`src/rtl/uart_pkg.sv`:
```
// uart_pkg: shared UART state encoding, default line parameters and divider helper
package uart_pkg;
  typedef enum logic [2:0] {S_IDLE, S_START, S_DATA, S_STOP, S_BREAK} state_e;
  localparam int unsigned DEF_CLK_FREQ   = 50_000_000;
  localparam int unsigned DEF_BAUD       = 115_200;
  localparam int unsigned DEF_OVERSAMPLE = 16;
  function automatic int unsigned calc_div(int unsigned clk_freq, int unsigned baud, int unsigned os);
    int unsigned d;
    d = clk_freq / (baud * os);
    return (d < 1) ? 1 : d;
  endfunction
endpackage

```
`src/rtl/uart_baud_tick.sv`:
```
// uart_baud_tick: free-running divider emitting a one-clk oversample tick every DIV clocks
module uart_baud_tick #(
  parameter int unsigned DIV = 1
) (
  input  logic clk,
  input  logic reset,
  output logic tick_o
);
  localparam int W = (DIV > 1) ? $clog2(DIV) : 1;
  logic [W-1:0] cnt_q;
  assign tick_o = (cnt_q == W'(DIV - 1));
  // count 0..DIV-1 and wrap on the tick
  always_ff @(posedge clk or posedge reset)
    if (reset) cnt_q <= '0;
    else       cnt_q <= tick_o ? '0 : cnt_q + 1'b1;
endmodule

```
`src/rtl/uart_rx_unit.sv`:
```
// uart_rx_unit: oversampling 8N1 UART receiver with valid/ready byte register and error flags
module uart_rx_unit import uart_pkg::*; #(
  parameter int unsigned CLK_FREQ   = DEF_CLK_FREQ,
  parameter int unsigned BAUD       = DEF_BAUD,
  parameter int unsigned OVERSAMPLE = DEF_OVERSAMPLE,
  parameter int unsigned DATA_BITS  = 8
) (
  input  logic                 clk,
  input  logic                 reset,
  input  logic                 uart_rx,
  output logic [DATA_BITS-1:0] rx_data,
  output logic                 rx_valid,
  input  logic                 rx_ready,
  output logic                 frame_err,
  output logic                 overrun
);
  localparam int unsigned DIV = calc_div(CLK_FREQ, BAUD, OVERSAMPLE);
  localparam int SCW = $clog2(OVERSAMPLE);
  localparam int BW  = (DATA_BITS > 1) ? $clog2(DATA_BITS) : 1;
  localparam logic [SCW-1:0] MID  = SCW'(OVERSAMPLE / 2 - 1);
  localparam logic [SCW-1:0] LAST = SCW'(OVERSAMPLE - 1);
  logic                 tick, rxs, done, ferr, xfer;
  logic [1:0]           sync_q;
  state_e               state_q, state_d;
  logic [SCW-1:0]       sc_q, sc_d;
  logic [BW-1:0]        bit_q, bit_d;
  logic [DATA_BITS-1:0] sh_q, sh_d, rx_data_q, rx_data_d;
  logic                 rx_valid_q, rx_valid_d, frame_err_q, frame_err_d, overrun_q, overrun_d;
  uart_baud_tick #(.DIV(DIV)) u_tick (.clk(clk), .reset(reset), .tick_o(tick));
  assign rxs       = sync_q[1];
  assign xfer      = rx_valid_q & rx_ready;
  assign rx_data   = rx_data_q;
  assign rx_valid  = rx_valid_q;
  assign frame_err = frame_err_q;
  assign overrun   = overrun_q;
  // state, counters, shifter and holding register; synchroniser idles high
  always_ff @(posedge clk or posedge reset)
    if (reset) begin
      sync_q      <= 2'b11;
      state_q     <= S_IDLE;
      sc_q        <= '0;
      bit_q       <= '0;
      sh_q        <= '0;
      rx_data_q   <= '0;
      rx_valid_q  <= 1'b0;
      frame_err_q <= 1'b0;
      overrun_q   <= 1'b0;
    end else begin
      sync_q      <= {sync_q[0], uart_rx};
      state_q     <= state_d;
      sc_q        <= sc_d;
      bit_q       <= bit_d;
      sh_q        <= sh_d;
      rx_data_q   <= rx_data_d;
      rx_valid_q  <= rx_valid_d;
      frame_err_q <= frame_err_d;
      overrun_q   <= overrun_d;
    end
  // framing FSM: start bit checked at mid-bit, data and stop sampled a full bit later each
  always_comb begin
    state_d = state_q;
    sc_d    = sc_q;
    bit_d   = bit_q;
    sh_d    = sh_q;
    done    = 1'b0;
    ferr    = 1'b0;
    case (state_q)
      S_IDLE: if (!rxs) begin
        state_d = S_START;
        sc_d    = '0;
      end
      S_START: if (tick) begin
        sc_d = sc_q + 1'b1;
        if (sc_q == MID) begin
          sc_d    = '0;
          bit_d   = '0;
          state_d = rxs ? S_IDLE : S_DATA;
        end
      end
      S_DATA: if (tick) begin
        sc_d = (sc_q == LAST) ? '0 : sc_q + 1'b1;
        if (sc_q == LAST) begin
          sh_d    = {rxs, sh_q[DATA_BITS-1:1]};
          bit_d   = bit_q + 1'b1;
          state_d = (bit_q == BW'(DATA_BITS - 1)) ? S_STOP : S_DATA;
        end
      end
      S_STOP: if (tick) begin
        sc_d = (sc_q == LAST) ? '0 : sc_q + 1'b1;
        if (sc_q == LAST) begin
          done    = rxs;
          ferr    = !rxs;
          state_d = rxs ? S_IDLE : S_BREAK;
        end
      end
      S_BREAK: state_d = rxs ? S_IDLE : S_BREAK;
      default: state_d = S_IDLE;
    endcase
  end
  // holding register and status flags; a transfer in the completion cycle cancels the overrun
  always_comb begin
    rx_data_d   = done ? sh_q : rx_data_q;
    rx_valid_d  = done ? 1'b1 : (xfer ? 1'b0 : rx_valid_q);
    overrun_d   = (done && rx_valid_q && !rx_ready) ? 1'b1 : (xfer ? 1'b0 : overrun_q);
    frame_err_d = ferr;
  end
endmodule

```
`config.mk`:
```
export PLATFORM = asap7
export DESIGN_NAME = uart_rx_unit
export DESIGN_NICKNAME = d
export VERILOG_FILES = /design/src/rtl/uart_pkg.sv /design/src/rtl/uart_baud_tick.sv /design/src/rtl/uart_rx_unit.sv
export SDC_FILE = /design/constraint.sdc
export NUM_CORES = 1
export LEC_CHECK = 0
export BUFFER_PORTS_ARGS = -buffer_cell BUFx2_ASAP7_75t_R
export CORE_ASPECT_RATIO = 0.6
export CORE_MARGIN = 3
export CORE_UTILIZATION = 35
export CORNER = TC
export CTS_CLUSTER_SIZE = 14
export DETAILED_ROUTE_END_ITERATION = 8
export PLACE_DENSITY = 0.62
export SLEW_MARGIN = 10
export SYNTH_ARGS = -nofsm -noshare
export SYNTH_HDL_FRONTEND = slang
export SYNTH_SLANG_ARGS = --single-unit
```
`constraint.sdc`:
```
# times in ps, capacitances in fF
create_clock -name clk -period 670 [get_ports clk]
set_input_delay 67 -clock clk [delete_from_list [all_inputs] [get_ports clk]]
set_output_delay 67 -clock clk [all_outputs]
set_load 1 [all_outputs]
```
==> Word-level counts from Yosys, hierarchy flattened <==
Index checks and enable logic that the tools add are counted.
W data, S select, Z words.
{ "op_classes": {"addsub": 3, "eq_ne": 16, "bitwise": 1, "mux": 32, "reduce_logical": 14} }
{ "ops": {"columns": ["cell", "n"], "rows": [
  ["$mux W3", 12],
  ["$mux W4", 5],
  ["$pmux W3 S5", 1],
  ["$pmux W4 S3", 1],
  ["$mux W1", 10],
  ["$ne A2 B1 Y1 const B", 4],
  ["$ne A2 B2 Y1 const B", 4],
  ["$reduce_and A7 Y1", 1],
  ["$eq A3 B2 Y1 const B", 2],
  ["$eq A3 B3 Y1 const B", 2],
  ["$pmux W3 S2", 1],
  ["$reduce_bool A2 Y1", 3],
  ["$add A5 B1 Y5 const B", 1],
  ["$eq A5 B5 Y1 const B", 1],
  ["$mux W5", 1],
  ["$reduce_and A5 Y1", 1],
  ["$add A4 B1 Y4 const B", 1],
  ["$eq A4 B3 Y1 const B", 1],
  ["$eq A4 B4 Y1 const B", 1],
  ["$reduce_and A4 Y1", 1],
  ["$add A3 B1 Y3 const B", 1],
  ["$eq A3 B1 Y1 const B", 1],
  ["$logic_not A3 Y1", 1],
  ["$reduce_and A3 Y1", 1],
  ["6 further kinds", 8]
]} }
{ "word_totals": {"out_inout_bits": 11, "register_bits": 36, "inputBits": 4} }

==> Depth between registers and ports, before layout <==
Gate-level depths: netlist of run 1.
{ "depth": {"ltp_word": 7, "ltp_mapped": 8, "mapped_depth_nobuf": 5} }

==> Hierarchy <==
From an unflattened synthesis of run 1, not the netlist that was laid out.
{ "unflattened": {"hier_cells": 190, "hier_area_um2": 27.717} }
{ "by_module_without_submodules": {"columns": ["module", "area_per_inst_um2", "seq_area_each_um2", "n_inst", "cells_each"], "rows": [
  ["uart_rx_unit", 23.576, 11.751, 1, 160],
  ["uart_baud_tick", 4.141, 1.895, 1, 30]
]} }

==> Worst setup path after synthesis of run 1 <==
No wires, ideal clock.
{ "synth_timing": {"path_type": "reg-to-reg", "from": "register u_tick.cnt_q[1]", "to": "register rx_data_q[1], in the netlist rx_data[1]", "path_slack_ps": 368.8, "n_path_buf": 2, "stages_incl_launch_ff": 8, "period_less_slack_ps": 301.2, "arrival_ps": 282.4, "path_cell_list": "DFFASRHQNx1 -> OR2x2 -> OR4x2 -> OR5x1 -> BUFx6f -> BUFx12f -> NAND2x1 -> OA21x2"} }
{ "synth_via": {"elab_chain_cells": 3} }
{ "synth_rtl": {"columns": ["element", "line", "text"], "rows": [
  ["from (decl)", "uart_baud_tick.sv:10", "logic [W-1:0] cnt_q;"],
  ["from (signal assigned)", "uart_baud_tick.sv:15", "else cnt_q <= tick_o ? '0 : cnt_q + 1'b1;"],
  ["$eq A5 B5 Y1", "uart_baud_tick.sv:11", "assign tick_o = (cnt_q == W'(DIV - 1));"],
  ["$mux W1", "uart_rx_unit.sv:88", "S_STOP: if (tick) begin"],
  ["$mux W1", "uart_rx_unit.sv:67", "case (state_q)"],
  ["to (signal assigned)", "uart_rx_unit.sv:54", "rx_data_q <= rx_data_d;"],
  ["to (decl)", "uart_rx_unit.sv:27", "logic [DATA_BITS-1:0] sh_q, sh_d, rx_data_q, rx_data_d;"]
]} }
Every way passes these cells.
A chain may end at the register's enable or synchronous reset.

==> Worst setup path in the final report of run 1 <==
{ "layout_timing": {"from": "register u_tick.cnt_q[1]", "to": "register rx_data_q[0], in the netlist rx_data[0]"} }
Same word-level chain as after synthesis.

==> key figures, run 1 <==
Status
  • Status: completed

Setup path
  • Reg-to-reg endpoint: rx_data[0]
  • Arr. time, crit path: 386 ps
  • Worst Path Class, Setup: register to register
  • Slowest Stage Delay on Critical Path: 101 ps
  • Critical path origin: u_tick.cnt_q[1]
  • Critical Path End Type: register
  • Reg2reg start: u_tick.cnt_q[1]
  • Crit path to: rx_data[0]
  • Worst reg2reg path depth: 5
  • Slowest-stage cell, CP: OR5x1
  • Crit path max fanout: 16
  • Setup crit start kind: register
  • Worst path cell trace: OR2x2, OR4x2, OR5x1, AND2x2, AOI21x1
  • Reg2Reg Setup Slack: 322 ps
  • Worst EP required: 708 ps

Timing
  • # setup viols final: 0
  • Peak Freq: 2.87 GHz
  • Hold Slack: 10.2 ps
  • Max Transition Viols Final: 0
  • Final period utilization: 0.519
  • RSZ-0062 raised after global routing: false
  • Final min period: 348 ps
  • Hold violation total from the final report: 0
  • Measured slew at the worst slew-check pin: 140 ps
  • Setup WS post-layout: 322 ps
  • Max_slew headroom: 0.562
  • Skew final: 4.01 ps
  • Setup TNS: 0 ps

Route
  • DR vias: 1,821
  • Routed WL: 479 µm
  • DRC errors left: 0
  • Post-DRT Antenna Nets: 0
  • 1st-iter DRT viols: 29
  • Routed wire per std cell: 1.62 µm
  • 1st-pass router iterations: 3
  • Vias per inst: 6.15

Clock network
  • CTS root buf: BUFx4
  • Hold-fix buffers, CTS: 0
  • Clock Sinks: 36
  • CTS Buf Count: 5
  • Worst-Skew Late Latency: 56 ps
  • Post-CTS Setup Inserts: 0
  • Gates resized, CTS repair: 0
  • CTS tree: built
  • Max Buffers Root-to-Sink: 2
  • Clock transition at path regs: 22 ps
  • H-tree levels: 2

Finish
  • Share of layout cells above drive strength 1: 0.250
  • Area Overhead vs Synth: 13.4%
  • Nets: 251
  • Commonest non-fill, non-tap cells in the layout: 36 x INVx1, 36 x DFFASRHQNx1, 36 x TIEHIx1
  • Fin cells: 296
  • Inserted Diodes: 0

Power and ir drop
  • Maximum vdd ir drop: 0.886 mV
  • Leakage: 0.0243 µW
  • Power density of the placed cells: 2630 mW/mm²

Logic synthesis
  • Combinational family with the most area after synthesis: simple AND/OR/NAND/NOR gates
  • FF+latch count, synth: 36
  • Ys Warns: 1
  • Mapped Area: 27.8 µm²
  • Adder-cell share of the synthesized area: 0
  • Simple-gate share of the synthesized area: 0.223
  • Unique cell type count in the Yosys netlist: 31
  • Avg Cell Area, Syn: 0.140 µm²
  • Post-synth top area share: 0.491
  • Sequential area share after synthesis: 0.491
  • Post-Syn Instances: 199
  • Post-synthesis xor/xnor area fraction: 0.0115
  • Post-synthesis compound-gate area fraction: 0.175
  • Synth area leader: DFFASRHQNx1
  • Ranking of synthesized cells by area: DFFASRHQNx1 49%, NAND2x1 7.6%, OA21x2 7.3%

Floorplanning
  • Die X-Extent: 17.5 µm
  • Row count: 24
  • Overall die height: 12.9 µm
  • Core area: 74.2 µm²
  • Starting density of the core: 0.375
  • Total die area: 226 µm²
  • I/O Pins: 15

Place
  • Setup WS pre-CTS: 323 ps
  • HPWL after DPL: 369 µm
  • RD Place Congestion: 0.514
  • PortBufs: 14
  • Placed insts: 288

Min path
  • Worst hold-check path type: input port to register

Global routing
  • GRT Total Usage: 0.0263
  • Largest net degree at the start of global routing: 37
  • First-pass GRT wire length: 745 µm
  • Total gr overflow: 0
  • Vias in the first global route: 1,436

Flow run
  • Max Cap Viol: 0
-- synthesized netlist by cell type --
cell	number
DFFASRHQNx1	36
INVx1	36
NAND2x1	24
OA21x2	20
AO21x1	15
AND2x2	11
AND3x1	8
NOR2x1	8
OAI21x1	5
OR3x1	5
AND4x1	3
BUFx4f	3
OR2x2	3
AND5x1	2
AO22x1	2
BUFx2	2
BUFx6f	2
AO221x1	1
AO32x1	1
AOI21x1	1
BUFx12f	1
BUFx3	1
NOR3x1	1
OA211x2	1
OA222x2	1
OR4x1	1
OR4x2	1
OR5x1	1
TIEHIx1	1
XNOR2x2	1
XOR2x2	1
-- metal layers --
metal  part of all wire  GRT usage  wire, µm
M5                0.025    0.00919        12
M2                 0.50     0.0721       239
M4                0.090     0.0108        43
M6                    0          0         0
M7                    0          0         0
M3                 0.38     0.0374       184
-- worst max-delay path: cells and delay by family, from the launching register on --
family	cells	cell delay, ps
compound gates	1	12
flops	1	79
simple gates	4	235
-- through the flow --
step | cell area (µm²) | utilization | total power [µW]
after floorplan | 29.3 | - | 42.0
after global placement | 30.7 | 0.414 | 42.7
after detailed placement | 30.7 | 0.414 | 42.7
after CTS | 31.5 | 0.425 | 83.6
after global routing | 31.5 | 0.425 | 86.3
final | 31.5 | 0.425 | 82.8
-- flip-flops by register name, indices dropped and copies added (netlist names) --
name	flops
sc_q	4
sync_q	2
overrun	1
rx_valid	1
rx_data	8
frame_err	1
sh_q	8
u_tick.cnt_q	5
state_q	3
bit_q	3
-- where the power goes --
part | total, µW | switching, µW | internal [µW]
clock | 41.2 | 19.8 | 21.4
sequential | 38.1 | 0.166 | 37.9
combinational | 3.52 | 3.02 | 0.479
total | 82.8 | 23.0 | 59.7
-- kinds of logic (layout without fill, tap and decap cells) --
group / after synthesis / in the layout
AOI/OAI and AO/OA: 47 / 47
xor gates and xnor gates: 2 / 2
buffers and inverters: 45 / 59
DFF: 36 / 36
other: 1 / 36
and+or+nand+nor: 68 / 68
-- worst min path at each step --
stage | end | start | cells past startpoint
after detailed placement | sync_q[1] | sync_q[0] | 1
after floorplan | sync_q[1] | sync_q[0] | 1
final | sync_q[0] | uart_rx | 1
after global placement | sync_q[1] | sync_q[0] | 1
after global routing | sync_q[0] | uart_rx | 1
after CTS | sync_q[0] | uart_rx | 1
-- layout make-up --
cell class | instances | area [µm²]
clock buffer | 8 | 0.831
multi-input combinational | 117 | 11.4
tap | 48 | 1.40
tie | 36 | 1.57
timing repair buffer | 15 | 1.11
fill | 396 | 42.7
inverter | 36 | 1.57
sequential | 36 | 13.6
No activity file was read; power rests on OpenSTA's default activity.
==> run 2: changes to the inputs <==
- clock period: 670 -> 330 ps (I/O delays scaled with it)
==> key figures, run 2 (same netlist as run 1, synthesis figures left out) <==
Status
  • Status: completed

Setup path
  • Worst EP required: 368 ps (-340 ps)
  • Slowest-stage cell, CP: DFFASRHQNx1
  • Reg-to-reg endpoint: rx_data[0]
  • Reg2Reg Setup Slack: 22 ps (-300 ps)
  • Crit path max fanout: 16 (unchanged)
  • Reg2reg start: u_tick.cnt_q[3]
  • Worst Path Class, Setup: register to register
  • Setup crit start kind: register
  • Arr. time, crit path: 346 ps (-40 ps)
  • Slowest Stage Delay on Critical Path: 73 ps (-28 ps)
  • Worst reg2reg path depth: 6 (+1)
  • Critical Path End Type: register
  • Worst path cell trace: OR2x2, OR4x2, OR5x1, BUFx3, AND2x2, AOI21x1

Timing
  • Final min period: 308 ps (-40.3 ps)
  • Skew final: 3.16 ps (-0.852 ps)
  • Setup TNS: 0 ps (unchanged)
  • Max Transition Viols Final: 0 (unchanged)
  • Hold violation total from the final report: 0 (unchanged)
  • Peak Freq: 3.25 GHz (+13%)
  • Max_slew headroom: 0.455 (-0.108)
  • # setup viols final: 0 (unchanged)
  • RSZ-0062 raised after global routing: false
  • Final period utilization: 0.933 (+0.413)
  • Measured slew at the worst slew-check pin: 175 ps (+34.5 ps)

Clock network
  • Worst-Skew Late Latency: 56 ps (about the same)
  • CTS Buf Count: 5 (unchanged)
  • H-tree levels: 2 (unchanged)
  • CTS tree: built
  • Clock transition at path regs: 21 ps (about the same)
  • Max Buffers Root-to-Sink: 2 (unchanged)
  • Clock Sinks: 36 (unchanged)
  • CTS root buf: BUFx4

Route
  • Post-DRT Antenna Nets: 0 (unchanged)
  • 1st-pass router iterations: 2 (-1)
  • Max layer used: M5
  • 1st-iter DRT viols: 20 (-31%)
  • DR vias: 1,833 (+0.66%)
  • Routed WL: 497 µm (+3.8%)
  • DRC errors left: 0 (unchanged)
  • Vias per inst: 6.03 (-2.0%)
  • M4 WL: 45 µm (+4.7%)
  • M2 Routed Length: 244 µm (+2.1%)
  • Routed wire per std cell: 1.63 µm (+1.0%)
  • M3 wire length: 193 µm (+4.9%)

Finish
  • Fin util: 0.435 (+0.00963)
  • Layout Cell Area excl Fill: 32.2 µm² (+2.3%)
  • Nets: 260 (+3.6%)
  • Share of layout cells above drive strength 1: 0.273 (+0.0234)
  • Commonest non-fill, non-tap cells in the layout: 36 x INVx1, 36 x DFFASRHQNx1, 36 x TIEHIx1
  • Inserted Diodes: 0 (unchanged)
  • Area Overhead vs Synth: 16.0%
  • Fillers: 370 (-6.6%)

Place
  • HPWL after DPL: 379 µm (+2.8%)
  • Placement-stage cell area: 31.3 µm² (+2.0%)
  • PortBufs: 14 (unchanged)
  • RD Place Congestion: 0.524 (+2.0%)

Floorplanning
  • Total die area: 226 µm² (unchanged)
  • Overall die height: 12.9 µm (unchanged)
  • Die X-Extent: 17.5 µm (unchanged)
  • I/O Pins: 15 (unchanged)
  • Starting density of the core: 0.375 (unchanged)
  • Core area: 74.2 µm² (unchanged)
  • Row count: 24 (unchanged)

Power and ir drop
  • Leakage: 0.0258 µW (+6.1%)
  • Maximum vdd ir drop: 1.36 mV (+54%)
  • Power density of the placed cells: 5250 mW/mm² (+100%)

Global routing
  • Total gr overflow: 0 (unchanged)
  • First-pass GRT wire length: 787 µm (+5.6%)
  • GRT Total Usage: 0.0276 (+0.00131)
  • Largest net degree at the start of global routing: 20 (-46%)
  • Vias in the first global route: 1,565 (+9.0%)

Min path
  • HP Start: rx_ready
  • Hold Path Sink: rx_valid
  • Worst hold-check path type: input port to register
  • Hold path depth: 3 (+2)

Flow run
  • Max Cap Viol: 0 (unchanged)
==> run 2: per-stage QoR <==
step                      worst slack (ps)  cells  power (µW)  hold slack [ps]
after detailed placement              23.8    295        87.2             38.7
after global placement                27.3    295        87.1             38.6
final                                 22.2    304         169             2.75
after CTS                             24.0    304         171            0.917
after floorplan                       28.8    234        85.2             22.6
after global routing                  15.1    304         176            0.477
==> run 2: worst max path at each step <==
| stage | startpoint | endpoint | depth (start not counted) |
|---|---|---|---|
| detailed placement | u_tick.cnt_q[3] | rx_data[0] | 6 |
| finish | u_tick.cnt_q[3] | rx_data[0] | 6 |
| global placement | u_tick.cnt_q[3] | rx_data[0] | 6 |
| global route | u_tick.cnt_q[3] | rx_data[0] | 6 |
| CTS | u_tick.cnt_q[3] | rx_data[0] | 6 |
| floorplan | u_tick.cnt_q[1] | rx_data[1] | 7 |
==> run 2: worst max-delay path: cells and delay by family (launching register included) <==
family,cells,cell delay [ps]
flops,1,73
simple gates,4,167
buf+inv,1,35
compound gates,1,11
==> run 2: area by class of cell <==
cell class | instances | area, µm² | area share
clock buffers | 7 | 0.787 | 0.0244
inverters | 36 | 1.57 | 0.0488
multi-input cells | 117 | 11.4 | 0.353
flip-flops and latches | 36 | 13.6 | 0.423
well taps | 48 | 1.40 | 0.0434
tie cells | 36 | 1.57 | 0.0488
repair buffers | 24 | 1.87 | 0.0579
==> run 2: timing repair <==
item | in CTS | in global routing
hold buffers | 2 | 0
setup endpoints to repair | 0 | 0
setup buffers | 0 | 0
resized for setup | 0 | 0
hold endpoints to repair | 1 | 0
==> run 2: power breakdown <==
group / switching [µW] / total [µW] / internal (µW)
Clock: 40.8 / 83.9 / 43.0
Combinational: 6.40 / 7.93 / 1.51
Sequential: 0.355 / 77.3 / 77.0
Total: 47.6 / 169 / 122
==> run 2: metal layers <==
layer / global-route usage / up-vias
M5: 0.0103 / 0
M1: - / 717
M6: 0 / 0
M3: 0.0409 / 82
M7: 0 / -
M4: 0.0111 / 13
M2: 0.0734 / 1021
==> run 3: changes to the inputs <==
- BUFFER_PORTS_ARGS: -buffer_cell BUFx2_ASAP7_75t_R -> -buffer_cell BUFx4_ASAP7_75t_R
- CORE_ASPECT_RATIO: 0.6 -> 0.9
- CORE_UTILIZATION: 35 -> 47
- PLACE_DENSITY: 0.62 -> 0.76
==> key figures, run 3 (same netlist as run 1, synthesis figures left out) <==
Power and ir drop
  • Maximum vdd ir drop: 1.81 mV (+33%)
  • Power density of the placed cells: 4870 mW/mm² (-7.1%)
  • Clock share of power: 0.467 (-0.029)
  • Design Power: 159 µW (-5.9%)
  • Sw frac: 0.305 (+0.0239)
  • Leakage: 0.0268 µW (+4.1%)
  • Switching pwr: 48.6 µW (+2.1%)
  • Int Pwr: 111 µW (-9.0%)
  • Combinational power share: 0.050 (+0.003)
  • Seq pwr share: 0.483 (+0.026)

Route
  • 1st-pass router iterations: 4 (+2)
  • DRC errors left: 0 (unchanged)
  • Routed wire per std cell: 1.45 µm (-11%)
  • DR vias: 1,800 (-1.8%)
  • 1st-iter DRT viols: 25 (+25%)
  • Routed WL: 446 µm (-10%)
  • M3 wire length: 205 µm (+6.2%)
  • Vias per inst: 5.84 (-3.1%)
  • M2 Routed Length: 192 µm (-21%)
  • Post-DRT Antenna Nets: 0 (unchanged)
  • M4 WL: 30 µm (-33%)

Clock network
  • CTS root buf: BUFx2
  • Clock transition at path regs: 31 ps (+10 ps)
  • Max Buffers Root-to-Sink: 2 (unchanged)
  • Post-CTS Setup Inserts: 0 (unchanged)
  • CTS tree: built
  • Worst-Skew Late Latency: 53 ps (-3 ps)
  • H-tree levels: 2 (unchanged)
  • CTS Buf Count: 5 (unchanged)
  • Clock Sinks: 36 (unchanged)

Setup path
  • Crit path max fanout: 16 (unchanged)
  • Slowest-stage cell, CP: DFFASRHQNx1
  • Worst EP required: 365 ps (-3 ps)
  • Slowest Stage Delay on Critical Path: 76 ps (+3 ps)
  • Arr. time, crit path: 344 ps (-2 ps)
  • Critical Path End Type: register
  • Setup crit start kind: register
  • Worst path cell trace: OR2x2, OR4x2, OR5x1, BUFx3, AND2x2, AOI21x1
  • Worst Path Class, Setup: register to register

Timing
  • Skew final: 4.95 ps (+1.79 ps)
  • Measured slew at the worst slew-check pin: 111 ps (-63.9 ps)
  • Max Transition Viols Final: 0 (unchanged)
  • Final period utilization: 0.936 (+0.00343)
  • RSZ-0062 raised after global routing: false
  • Max_slew headroom: 0.654 (+0.200)
  • Final min period: 309 ps (+1.13 ps)
  • Hold violation total from the final report: 0 (unchanged)
  • Peak Freq: 3.24 GHz (-0.37%)
  • # setup viols final: 0 (unchanged)
  • Setup TNS: 0 ps (unchanged)

Finish
  • Commonest non-fill, non-tap cells in the layout: 36 x INVx1, 36 x DFFASRHQNx1, 36 x TIEHIx1
  • Share of layout cells above drive strength 1: 0.273 (unchanged)
  • Multi-input gate area: 11.4 µm² (unchanged)
  • Fillers: 317 (-14%)
  • Nets: 259 (-0.38%)
  • Inserted Diodes: 0 (unchanged)
  • Fin cells: 308 (+1.3%)
  • Storage cell area: 13.6 µm² (unchanged)
  • Area Overhead vs Synth: 17.5%

Status
  • Status: completed

Floorplanning
  • Die X-Extent: 14.1 µm (-19%)
  • I/O Pins: 15 (unchanged)
  • Overall die height: 13.3 µm (+3.0%)
  • Core area: 56.5 µm² (-24%)
  • Total die area: 188 µm² (-17%)
  • Row count: 26 (+8.3%)
  • Starting density of the core: 0.492 (+0.117)

Global routing
  • First-pass GRT wire length: 725 µm (-7.9%)
  • GRT Total Usage: 0.0294 (+0.00182)
  • Total gr overflow: 0 (unchanged)
  • Largest net degree at the start of global routing: 26 (+30%)
  • Vias in the first global route: 1,589 (+1.5%)

Place
  • HPWL after DPL: 345 µm (-9.0%)
  • Placed insts: 298 (+1.0%)
  • PortBufs: 14 (unchanged)
  • RD Place Congestion: 0.537 (+2.5%)

Flow run
  • Max Cap Viol: 0 (unchanged)

Min path
  • Worst hold-check path type: input port to asynchronous set/reset pin
## run 3: power by group through the flow
stage                     Sequential [µW]  Clock [µW]  Combinational (µW)
after detailed placement             79.7           0                7.59
after global routing                 76.8        79.8                8.75
after CTS                            76.8        76.4                7.98
after global placement               79.7           0                7.58
final                                76.9        74.3                8.01
after floorplan                      79.6           0                5.60
## run 3: area by class of cell
class,instances,share of cell area
repair buffers,23,0.0688
multi-input cells,117,0.349
clock inverters,1,0.00223
flip-flops and latches,36,0.418
well taps,52,0.0464
clock buffers,7,0.0196
inverters,36,0.0482
tie cells,36,0.0482
## run 3: per-layer routing
metal	vias up	track usage	share of wire
M1	716	-	-
M2	993	0.0693	0.43
M3	75	0.0516	0.46
M4	16	0.00784	0.067
M5	0	0.0153	0.038
M6	0	0	0
M7	-	0	0
## run 3: final timing paths
check	cells after the start	from	end	slack, ps
setup / recovery	6	u_tick.cnt_q[3]	rx_data[0]	21
hold / removal	2	reset	sc_q[2]	6
setup reg to reg	6	u_tick.cnt_q[3]	rx_data[0]	21
hold reg to reg	1	sync_q[0]	sync_q[1]	45
max in group asynchronous	3	reset	sync_q[1]	229
min in group clk	3	rx_ready	rx_valid	6
## run 3: worst max-delay path: cells and delay by family, from the launching register on
family          cells  cell delay [ps]
simple gates        4              165
flops               1               76
buf+inv             1               35
compound gates      1               12
## run 3: what timing repair did
| action | 4_1_cts | 5_1_grt |
|---|---|---|
| hold endpoints to repair | 1 | 0 |
| hold buffers | 2 | 0 |
| resized for setup | 0 | 0 |
## run 3: stage by stage
step	worst slack (ps)	util	hold slack (ps)	area [µm²]
finish	21.1	0.578	5.84	32.7
global route	13.5	0.578	1.87	32.7
CTS	21.9	0.578	5.18	32.7
detailed placement	24.0	0.563	45.6	31.8
global placement	28.7	0.563	45.6	31.8
floorplan	28.8	-	22.6	29.3
